`config.mk`:
```
export PLATFORM = asap7
export DESIGN_NAME = lsu_mem_master
export DESIGN_NICKNAME = d
export VERILOG_FILES = /design/src/rtl/lsu_mem_master.sv
export SDC_FILE = /design/constraint.sdc
export NUM_CORES = 1
export LEC_CHECK = 0
export ABC_AREA = 1
export ABC_CLOCK_PERIOD_IN_PS = 330
export BUFFER_PORTS_ARGS = -buffer_cell BUFx2_ASAP7_75t_R
export CORE_MARGIN = 0.5
export CORE_UTILIZATION = 42
export CORNER = TC
export CTS_CLUSTER_SIZE = 25
export DETAILED_ROUTE_END_ITERATION = 12
export GPL_TIMING_DRIVEN = 0
export PLACE_DENSITY = 0.63
export SETUP_SLACK_MARGIN = 50.0
export SYNTH_ARGS = -nofsm -noshare
export SYNTH_HDL_FRONTEND = slang
export SYNTH_SLANG_ARGS = --single-unit
```
`constraint.sdc`:
```
# times in ps, capacitances in fF
create_clock -name clk_i -period 330 [get_ports clk_i]
set_input_delay 49.5 -clock clk_i [delete_from_list [all_inputs] [get_ports clk_i]]
set_output_delay 49.5 -clock clk_i [all_outputs]
set_load 3 [all_outputs]
```
`src/rtl/lsu_mem_master.sv`:
```
// -----------------------------------------------------------------------------
// lsu_mem_master
//   Load/store initiator for a synchronous-write / asynchronous-read SRAM port.
//   Converts a core request (RV32 funct3, byte address, store data) into a word
//   address, byte-lane enables and lane-aligned write data. The request is held
//   on the memory port until the memory reports mem_valid_i. Loads return
//   sign/zero-extended data together with a one-cycle done_o pulse.
//
//   Optional feature macro: LSU_TIMEOUT_EN
//     defined   : an access that sees no mem_valid_i for TIMEOUT cycles is
//                 aborted and completes with err_o=1.
//     undefined : ACCESS waits for mem_valid_i indefinitely.
//
// Parameters
//   MEM_ADDR_W  memory word-address width (mem_add_o = addr[MEM_ADDR_W+1:2])
//   TIMEOUT     ACCESS cycles before abort (only with LSU_TIMEOUT_EN, 1..31)
//
// Ports
//   clk_i, rst_i        clock, synchronous active-high reset
//   req_i, store_i      request strobe (sampled only when idle), 1=store
//   funct3_i            RV32 width/sign code
//   addr_i, wdata_i     byte address, LSB-aligned store data
//   busy_o              request in flight
//   done_o, err_o       completion pulse, error qualifier
//   rdata_o             load result, valid with done_o
//   mem_we_o, mem_re_o  memory write/read strobes
//   mem_ble_o           byte-lane enables
//   mem_d_o             lane-aligned write data
//   mem_add_o           word address
//   mem_d_i             read data (lanes already masked)
//   mem_valid_i         access complete (combinational from memory)
// -----------------------------------------------------------------------------
module lsu_mem_master #(
    parameter int unsigned MEM_ADDR_W = 10,
    parameter int unsigned TIMEOUT    = 15
) (
    input  logic                  clk_i,
    input  logic                  rst_i,
    input  logic                  req_i,
    input  logic                  store_i,
    input  logic [2:0]            funct3_i,
    input  logic [31:0]           addr_i,
    input  logic [31:0]           wdata_i,
    output logic                  busy_o,
    output logic                  done_o,
    output logic                  err_o,
    output logic [31:0]           rdata_o,
    output logic                  mem_we_o,
    output logic                  mem_re_o,
    output logic [3:0]            mem_ble_o,
    output logic [31:0]           mem_d_o,
    output logic [MEM_ADDR_W-1:0] mem_add_o,
    input  logic [31:0]           mem_d_i,
    input  logic                  mem_valid_i
);

    typedef enum logic [1:0] {
        S_IDLE   = 2'd0,
        S_ACCESS = 2'd1,
        S_DONE   = 2'd2
    } state_t;

    state_t                state_reg;
    logic                  store_reg;
    logic [2:0]            funct3_reg;
    logic [1:0]            offs_reg;
    logic                  done_reg;
    logic                  err_reg;
    logic [31:0]           rdata_reg;
    logic                  mem_we_reg;
    logic                  mem_re_reg;
    logic [3:0]            mem_ble_reg;
    logic [31:0]           mem_d_reg;
    logic [MEM_ADDR_W-1:0] mem_add_reg;

    // Request decode on the raw inputs; only used on the accept edge.
    logic        req_legal;
    logic [3:0]  req_ble;
    logic [31:0] req_wdata;

    always_comb begin
        req_legal = 1'b0;
        req_ble   = 4'b0000;
        case (funct3_i)
            3'b000: begin
                req_legal = 1'b1;
                req_ble   = 4'b0001 << addr_i[1:0];
            end
            3'b001: begin
                req_legal = ~addr_i[0];
                req_ble   = 4'b0011 << addr_i[1:0];
            end
            3'b010: begin
                req_legal = (addr_i[1:0] == 2'b00);
                req_ble   = 4'b1111;
            end
            3'b100: begin
                req_legal = ~store_i;           // unsigned variants exist for loads only
                req_ble   = 4'b0001 << addr_i[1:0];
            end
            3'b101: begin
                req_legal = ~store_i & ~addr_i[0];
                req_ble   = 4'b0011 << addr_i[1:0];
            end
            default: begin
                req_legal = 1'b0;
                req_ble   = 4'b0000;
            end
        endcase
        req_wdata = wdata_i << {addr_i[1:0], 3'b000};
    end

    // Load data: move the addressed lane down to bit 0, then extend.
    logic [31:0] load_shifted;
    logic [31:0] load_data;

    always_comb begin
        load_shifted = mem_d_i >> {offs_reg, 3'b000};
        case (funct3_reg)
            3'b000:  load_data = {{24{load_shifted[7]}}, load_shifted[7:0]};
            3'b001:  load_data = {{16{load_shifted[15]}}, load_shifted[15:0]};
            3'b100:  load_data = {24'b0, load_shifted[7:0]};
            3'b101:  load_data = {16'b0, load_shifted[15:0]};
            default: load_data = load_shifted;
        endcase
    end

`ifdef LSU_TIMEOUT_EN
    logic [4:0] tmo_cnt_reg;
    logic       tmo_hit;
    assign tmo_hit = (tmo_cnt_reg == 5'(TIMEOUT - 1));
    logic unused_bits;
    assign unused_bits = ^addr_i[31:MEM_ADDR_W+2];
`else
    logic unused_bits;
    assign unused_bits = ^{addr_i[31:MEM_ADDR_W+2], 32'(TIMEOUT)};
`endif

    always_ff @(posedge clk_i) begin
        if (rst_i) begin
            state_reg   <= S_IDLE;
            store_reg   <= 1'b0;
            funct3_reg  <= 3'b000;
            offs_reg    <= 2'b00;
            done_reg    <= 1'b0;
            err_reg     <= 1'b0;
            rdata_reg   <= 32'b0;
            mem_we_reg  <= 1'b0;
            mem_re_reg  <= 1'b0;
            mem_ble_reg <= 4'b0000;
            mem_d_reg   <= 32'b0;
            mem_add_reg <= '0;
`ifdef LSU_TIMEOUT_EN
            tmo_cnt_reg <= 5'd0;
`endif
        end else begin
            case (state_reg)
                S_IDLE: begin
                    if (req_i) begin
                        store_reg  <= store_i;
                        funct3_reg <= funct3_i;
                        offs_reg   <= addr_i[1:0];
                        rdata_reg  <= 32'b0;
                        if (req_legal) begin
                            state_reg   <= S_ACCESS;
                            mem_re_reg  <= ~store_i;
                            mem_we_reg  <= store_i;
                            mem_ble_reg <= req_ble;
                            mem_d_reg   <= store_i ? req_wdata : 32'b0;
                            mem_add_reg <= addr_i[MEM_ADDR_W+1:2];
`ifdef LSU_TIMEOUT_EN
                            tmo_cnt_reg <= 5'd0;
`endif
                        end else begin
                            // Rejected: never touches the memory port.
                            state_reg <= S_DONE;
                            done_reg  <= 1'b1;
                            err_reg   <= 1'b1;
                        end
                    end
                end
                S_ACCESS: begin
                    if (mem_valid_i) begin
                        state_reg   <= S_DONE;
                        done_reg    <= 1'b1;
                        err_reg     <= 1'b0;
                        if (!store_reg) begin
                            rdata_reg <= load_data;
                        end
                        mem_we_reg  <= 1'b0;
                        mem_re_reg  <= 1'b0;
                        mem_ble_reg <= 4'b0000;
                        mem_d_reg   <= 32'b0;
                        mem_add_reg <= '0;
                    end
`ifdef LSU_TIMEOUT_EN
                    else if (tmo_hit) begin
                        state_reg   <= S_DONE;
                        done_reg    <= 1'b1;
                        err_reg     <= 1'b1;
                        rdata_reg   <= 32'b0;
                        mem_we_reg  <= 1'b0;
                        mem_re_reg  <= 1'b0;
                        mem_ble_reg <= 4'b0000;
                        mem_d_reg   <= 32'b0;
                        mem_add_reg <= '0;
                    end else begin
                        tmo_cnt_reg <= tmo_cnt_reg + 5'd1;
                    end
`endif
                end
                S_DONE: begin
                    state_reg <= S_IDLE;
                    done_reg  <= 1'b0;
                    err_reg   <= 1'b0;
                end
                default: begin
                    state_reg <= S_IDLE;
                    done_reg  <= 1'b0;
                    err_reg   <= 1'b0;
                end
            endcase
        end
    end

    assign busy_o    = (state_reg != S_IDLE);
    assign done_o    = done_reg;
    assign err_o     = err_reg;
    assign rdata_o   = rdata_reg;
    assign mem_we_o  = mem_we_reg;
    assign mem_re_o  = mem_re_reg;
    assign mem_ble_o = mem_ble_reg;
    assign mem_d_o   = mem_d_reg;
    assign mem_add_o = mem_add_reg;

endmodule

```
# Yosys cells after proc, flatten, opt, wreduce, memory -nomap -nowiden
# Cells that the tools add are included.
# totals
in_bits	104
regBits	90
output_inout_bits	83
word_cells	81
# classes
n_eq_ne	13
shifts	4
n_reduce_logical	13
bitwise	3
mux	36
# op_table
operator	count
$mux W32	7
$pmux W32 S2	2
$pmux W32 S4	1
$shl A32 B5 Y32	1
$shr A32 B5 Y32	1
$mux W10	3
$pmux W10 S2	1
$eq A3 B3 Y1 const B	4
$mux W4	3
$pmux W4 S3	1
$ne A2 B2 Y1 const B	5
$mux W1	8
$pmux W1 S2	4
$pmux W4 S2	1
$reduce_and A4 Y1	2
$eq A3 B1 Y1 const B	2
$logic_not A3 Y1	2
$mux W2	3
$pmux W1 S5	1
$logic_not A2 Y1	2
$pmux W2 S2	1
$reduce_and A2 Y1	2
$reduce_bool A2 Y1	2
$reduce_or A2 Y1	2
7 further kinds	8

# Depth between registers and ports, before layout
# Gate-level depths: netlist of run 1.
# depth
depth_word	6
mapped_depth	9
depth_no_buf	7

# Least setup slack after synthesis of run 1
# OpenSTA, ideal clock, no wires.
# synth_timing
path_type	register to register
start	register offs_reg[0]
end	register rdata_reg[15], in the netlist rdata_o[15]
period_less_slack_ps	293.9
setup_ps	21.5
slack_ps	36.1
required_time_ps	308.5
arrival_ps	272.4
path_buffers	2
stages_incl_launch_ff	10
cell_sequence	DFFHQNx1 BUFx3 INVx3 NAND2x1 AOI21x1 OAI21x1 NAND2x2 BUFx3 OAI21x1 AOI21x1
# synth_via
elab_chain_len	5
# synth_lines
item	line_no	rtl
from (decl)	66	logic [1:0] offs_reg;
from (signal assigned)	162	offs_reg <= addr_i[1:0];
$shr A32 B5 Y32	118	load_shifted = mem_d_i >> {offs_reg, 3'b000};
$pmux W32 S4	119	case (funct3_reg)
$mux W32	187	if (!store_reg) begin
$mux W32	183	if (mem_valid_i) begin
$pmux W32 S2	157	case (state_reg)
to (signal assigned)	188	rdata_reg <= load_data;
to (decl)	69	logic [31:0] rdata_reg;
# Every way passes these cells. The select of a mux whose other input is x is not followed.
# A chain may end at the register's enable or synchronous reset.

# Final worst setup path of run 1
# layout_timing
start	register state_reg[0]
end	register mem_add_reg[8], in the netlist mem_add_o[8]
# layout_via
elab_chain_len	3
word_cells_on_any_way	8
classes_between	eq/ne: 4; mux: 1; reduce/logical: 3
# layout_lines
item	line_no	rtl
from (decl)	63	state_t state_reg;
from (signal assigned)	141	state_reg <= S_IDLE;
from (signal assigned)	165	state_reg <= S_ACCESS;
from (signal assigned)	176	state_reg <= S_DONE;
$eq A2 B1 Y1 or $logic_not A2 Y1 (tied branches)	157	
$ne A2 B2 Y1 (no line) or $reduce_bool A2 Y1 (tied branches)	--	
$reduce_and A4 Y1 (no line)	--	
to (signal assigned)	170	mem_add_reg <= addr_i[MEM_ADDR_W+1:2];
to (decl)	74	logic [MEM_ADDR_W-1:0] mem_add_reg;
# Several ways; a longest one is shown, not always the timed one.

==> qor.csv, run 1 <==
metric,value,unit
gr usage total,10.7,%
Synth Net Count,883,
period utilisation layout,82.2,%
dpl cells,1049,
CTS buffer count,9,
Max clock buf depth,2,
Worst Hold Path EP,mem_add_o[2],
reg2reg path depth,7,
Reg area,26.2,sq um
post-synth cell types,24,
Clock H-tree levels,3,
Nets,1073,
GRT overflow,0,
PortBufs,164,
largest area contributor in the netlist,DFFHQNx1,
Min-Delay Startpoint,addr_i[4],
worst vdd ir,3.18,mV
post-synth top area share,29.3,%
Yosys reg bits,90,
top_reg_cell synth,DFFHQNx1,
CTS tree,built,
run status,completed,
flop-to-flop setup slack,59,ps
HP Class,input port to flip-flop,
die area,243,sq um
Worst-Skew Late Latency,67,ps
clock skew,4.13,ps
Final Instance Area,109,sq um
post-route insts no fill,1080,
first-pass GRT wire length,3340,um
Syn Inst Count,779,
sequential-to-total area share from yosys stat,29.3,%
routed len/inst,1.97,um
drt drc,0,
share of synthesized registers carrying an async set or reset,0,%
Syn Area/Cell,0.115,sq um
Die Height,15.6,um
Fin Setup TNS,0,ps
warnings from Yosys,1,
# diodes,0,
Synth area leaders,"DFFHQNx1 (29%), OAI21x1 (17%), AOI21x1 (15%)",
final hold vios,0,
DR iter-0 viols,80,
Critical R2R Capture,mem_add_o[8],
Rows,53,
clock-pin slew on the worst setup and hold paths,30,ps
Max Fclk,3.69,GHz
cell area after synthesis,89.6,sq um
root buf cell,BUFx4,
max-slew violations,0,
Clock Sinks,90,
required time of the worst setup path,382,ps
Worst Hold Path Cells,3,
gpl congestion,0.573,
Fill cells,1205,
DR pass1 iterations,4,
largest net degree at the start of global routing,17,
die width,15.6,um
Critical Path Fanout Max,10,
Max-Cap Viols,0,
Max-slew headroom,66.4,%
post-route ant nets,0,
"count leader, synth",OAI21x1,
worst setup margin,58.7,ps
hpwl dp,1730,um
"Area growth, synth to finish",21.5,%
Worst-Margin Slew,108,ps
placed cell area,105,sq um
min Tclk post-route,271,ps
R2R Path Start,state_reg[0],
vias per std cell,6.65,
io pins,187,
DR vias,7183,
unrepaired setup endpoints after global routing,false,
Starting Density,43.1,%
final setup violation count,0,
crit path kind,flip-flop to flip-flop,
Commonest cells post-synth,"OAI21x1 (134), AOI21x1 (116), NAND2x1 (111)",
Cell Pwr Density,8020,nW/um^2
vias in the first global route,6773,
Multi-input gate area,54.2,sq um
Crit path arrival time,324,ps
P_leak,96.1,nW
pre-CTS setup slack,2.55,ps
crit end category,flip-flop,
proportion of layout cells with a drive suffix above 1,33.3,%
core box area,208,sq um
total power,0.873,mW
Detailed Route WL,2130,um
Worst Setup Start Kind,flip-flop,
## kinds of logic after synthesis
logic type	after synthesis	share of synthesized area [%]
AND/OR/NAND/NOR	213	21.4
buffers and inverters	167	10.4
AO/OA/AOI/OAI	309	38.9
flip-flops	90	29.3
## metrics by stage
stage / hold WS [ps] / utilization [%]
finish: 4.77 / 52.4
CTS: 0.288 / 51.9
floorplan: 58.4 / -
detailed placement: 63.1 / 50.4
global route: 0.178 / 52.4
global placement: 62.4 / 50.4
## layout make-up
class | count | area share [%]
Tap cell | 106 | 2.84
Timing Repair Buffer | 179 | 12.2
Clock buffer | 12 | 1.62
Sequential cell | 90 | 24.1
Clock inverter | 4 | 0.415
Multi-Input combinational cell | 522 | 49.8
Buffer | 62 | 4.69
Inverter | 105 | 4.33
## worst max path at each step
stage	from	endpoint
floorplan	state_reg[1]	mem_d_o[0]
global placement	addr_i[0]	mem_add_o[3]
detailed placement	addr_i[0]	mem_add_o[3]
CTS	state_reg[0]	busy_o
global route	state_reg[0]	busy_o
finish	state_reg[0]	mem_add_o[8]
## cells in the final DEF, fill, tap and decap left out, types with 2 or more instances in the layout
master	count
AND2x2	24
AND3x1	18
AO21x1	27
AOI21x1	116
BUFx10	2
BUFx2	221
BUFx3	9
BUFx4	10
BUFx4f	2
BUFx6f	7
DFFHQNx1	90
INVx1	100
INVx2	3
INVx6	3
NAND2x1	109
NAND2x2	4
NAND3x1	2
NOR2x1	48
OA211x2	6
OA21x2	25
OAI21x1	134
OR3x1	4
## power breakdown
part | leakage [nW] | internal, mW | switching (mW)
sequential | 19.8 | 0.338 | 0.00410
clock | 2.99 | 0.113 | 0.126
combinational | 73.3 | 0.104 | 0.188
total | 96.1 | 0.555 | 0.318
## repair_timing
action                                  4_1_cts  5_1_grt
setup buffers                                 5        1
resized for setup                            16        6
hold endpoints to repair                      0        8
endpoints found under the setup margin       81       33
pin swaps                                     2        0
hold buffers                                  0        8
cloned                                        1        0
## layer usage
layer  part of all wire (%)  global-route usage (%)  routed length, um  up-vias
M4                      7.4                    2.63                157      124
M2                       44                    27.2                927     3800
M6                        0                       0                  0        0
M7                        0                       0                  0        -
M1                        -                       -                  -     2896
M5                      4.3                    3.04                 91        0
M3                       45                    19.8                949      363
## critical path: stages, from the launching register on
cell      delay (ps)
DFFHQNx1          54
BUFx2             30
AND3x1            31
OA21x2            23
BUFx2             32
BUFx2             50
NAND2x1           19
AOI21x1           13
Power figures use the tool's default switching activity.
==> run 2, diff against run 1 <==
--- a/config.mk
+++ b/config.mk
@@ -5,8 +5,8 @@
 export SDC_FILE = /design/constraint.sdc
 export NUM_CORES = 1
 export LEC_CHECK = 0
-export ABC_AREA = 1
-export ABC_CLOCK_PERIOD_IN_PS = 330
+export ABC_AREA = 0
+export ABC_CLOCK_PERIOD_IN_PS = 230
 export BUFFER_PORTS_ARGS = -buffer_cell BUFx2_ASAP7_75t_R
 export CORE_MARGIN = 0.5
 export CORE_UTILIZATION = 42
@@ -14,7 +14,7 @@
 export CTS_CLUSTER_SIZE = 25
 export DETAILED_ROUTE_END_ITERATION = 12
 export GPL_TIMING_DRIVEN = 0
-export PLACE_DENSITY = 0.63
+export PLACE_DENSITY = 0.68
 export SETUP_SLACK_MARGIN = 50.0
 export SYNTH_ARGS = -nofsm -noshare
 export SYNTH_HDL_FRONTEND = slang
==> constraint.sdc (replaced) <==
# times in ps, capacitances in fF
create_clock -name clk_i -period 230 [get_ports clk_i]
set_input_delay 34.5 -clock clk_i [delete_from_list [all_inputs] [get_ports clk_i]]
set_output_delay 34.5 -clock clk_i [all_outputs]
set_load 3 [all_outputs]
==> run 2 against run 1 <==
Sequential power up 43%. The flow now finishes with violations (setup timing). Register-to-register slack worse by 100 ps. Flip-flop and latch count unchanged. Clock power up 39%. Critical path type unchanged. Wire length down 11%. Critical endpoint is now mem_d_o[28]. Largest cell class unchanged. Synthesized area down 22%.
==> qor.csv, run 2 <==
metric,value,unit
vias in the first global route,6251,
CTS buffer count,9,
DR pass1 iterations,4,
DR vias,6449,
M2 Wirelength,695,um
DR iter-0 viols,135,
post-synth top area share,37.5,%
PortBufs,165,
max-slew violations,0,
# diodes,0,
critical-path cell list,BUFx6f -> AND2x4 -> AO21x2 -> OA211x2 -> BUFx6f -> OR2x6 -> BUFx12f -> BUFx12f -> OAI22x1,
Worst-Skew Late Latency,67,ps
Commonest cells post-synth,"INVx1 (113), DFFHQNx1 (90), AO21x1 (62)",
Max Fclk,3.64,GHz
crit end category,flip-flop,
GRT overflow,0,
Slowest cell on crit path,DFFHQNx1,
Worst Hold Path Cells,3,
Worst Hold Path EP,mem_add_o[6],
Worst Setup Start Kind,flip-flop,
gr usage total,11.7,%
required time of the worst setup path,282,ps
Fill cells,889,
CTS tree,built,
clock skew,4.82,ps
R2R Path Start,state_reg[0],
post-route ant nets,0,
top_reg_cell synth,DFFHQNx1,
period utilisation layout,119,%
Die Height,13.9,um
reg2reg path depth,9,
placed cell area,86.0,sq um
Synth Net Count,684,
core box area,163,sq um
run status,"complete, but fails checks",
Yosys reg bits,90,
"count leader, synth",INVx1,
die width,13.9,um
Detailed Route WL,1880,um
M4 Wirelength,206,um
worst vdd ir,3.84,mV
Max-Cap Viols,0,
violated checks,setup timing,
P_leak,112,nW
largest area contributor in the netlist,DFFHQNx1,
gpl congestion,0.599,
final hold vios,0,
HP Class,input port to flip-flop,
unrepaired setup endpoints after global routing,true,
io pins,187,
Critical R2R Capture,mem_d_o[28],
drt drc,0,
flop-to-flop setup slack,-44,ps
"commonest non-fill, non-tap cell in the layout",BUFx3,
Multi-input gate area,36.0,sq um
worst setup margin,-44.5,ps
die area,193,sq um
min Tclk post-route,274,ps
Synth area leaders,"DFFHQNx1 (38%), OAI22x1 (8.1%), AO21x1 (7.8%)",
Max clock buf depth,2,
Syn Area/Cell,0.121,sq um
largest net degree at the start of global routing,15,
clock-pin slew on the worst setup and hold paths,27,ps
M3 WL,914,um
Max-slew headroom,75.9,%
Critical Path Fanout Max,6,
Clock H-tree levels,3,
Worst-Margin Slew,77.2,ps
Nets,991,
hpwl dp,1370,um
Syn Inst Count,580,
warnings from Yosys,1,
sequential-to-total area share from yosys stat,37.5,%
crit path kind,flip-flop to flip-flop,
Clock Sinks,90,
Rows,47,
Final Instance Area,102,sq um
Min-Delay Startpoint,addr_i[8],
routed len/inst,1.91,um
WHS,3.28,ps
cell area after synthesis,69.9,sq um
root buf cell,BUFx4,
first-pass GRT wire length,2920,um
post-synth cell types,31,
final setup violation count,82,
proportion of layout cells with a drive suffix above 1,51.6,%
vias per std cell,6.55,
"Area growth, synth to finish",46.4,%
Cell Pwr Density,11200,nW/um^2
share of synthesized registers carrying an async set or reset,0,%
most frequent cells in the layout,"BUFx3 (166), BUFx2 (135), INVx1 (110)",
Starting Density,42.9,%
max incr delay on CP,56,ps
Reg area,26.2,sq um
Crit path arrival time,326,ps
## run 2: critical path, delay by kind of cell (launching register included)
| family | cells | cell delay (ps) |
|---|---|---|
| flip-flops | 1 | 56 |
| buffers and inverters | 4 | 80 |
| AO/OA/AOI/OAI | 3 | 75 |
| AND/OR/NAND/NOR | 2 | 45 |
## run 2: final cells by class
| class | count | area share (%) |
|---|---|---|
| timing repair buffer | 295 | 24.5 |
| multi-input combinational | 337 | 35.1 |
| buffer | 41 | 5.12 |
| clock buffer | 13 | 1.89 |
| inverter | 113 | 4.87 |
| clock inverter | 2 | 0.171 |
| sequential | 90 | 25.6 |
| tap | 94 | 2.68 |
## run 2: report_power, final
| part | total, mW | switching (mW) | leakage, nW | internal [mW] |
|---|---|---|---|---|
| Clock | 0.332 | 0.162 | 2.85 | 0.170 |
| Sequential | 0.489 | 0.00839 | 19.8 | 0.481 |
| Combinational | 0.321 | 0.153 | 89.8 | 0.168 |
## run 2: routing by layer
layer | vias to the layer above | track usage (%) | part of all wire, %
M4 | 107 | 4.25 | 11
M3 | 464 | 23.7 | 49
M5 | 0 | 3.10 | 3.6
M1 | 2565 | - | -
M6 | 0 | 0 | 0
M2 | 3313 | 26.1 | 37
M7 | - | 0 | 0
## run 2: how the worst max path moves through the flow
stage                       startpoint          end  slack (ps)  cells past startpoint
after floorplan           state_reg[0]  mem_d_o[16]         -51                      9
after global placement    state_reg[0]  mem_d_o[30]         -62                      9
after detailed placement  state_reg[0]  mem_d_o[26]         -65                      9
after CTS                 state_reg[0]  mem_d_o[28]         -44                      9
after global routing      state_reg[0]  mem_d_o[28]         -51                      9
final                     state_reg[0]  mem_d_o[28]         -44                      9
## run 2: cells by family (layout without fill, tap and decap cells)
family	Yosys count	after routing	synth area share, %
buf+inv	154	464	12.3
simple gates	152	153	19.4
flops	90	90	37.5
compound gates	184	184	30.7
## run 2: through the flow
step	power [mW]	cells	setup slack, ps	utilization, %	TNS [ps]
floorplan	0.703	580	-51.3	-	-1465
global placement	0.767	839	-62.1	52.7	-2671
detailed placement	0.769	839	-64.7	52.7	-2824
CTS	1.13	952	-43.9	60.7	-2045
global route	1.17	985	-50.8	62.8	-2959
finish	1.14	985	-44.5	62.8	-2468
## run 2: what timing repair did
action	CTS	global route
endpoints found under the setup margin	172	173
hold endpoints to repair	27	7
gates cloned	5	0
hold buffers	27	7
setup buffers	66	26
pin swaps	18	28
gates resized for setup	118	11
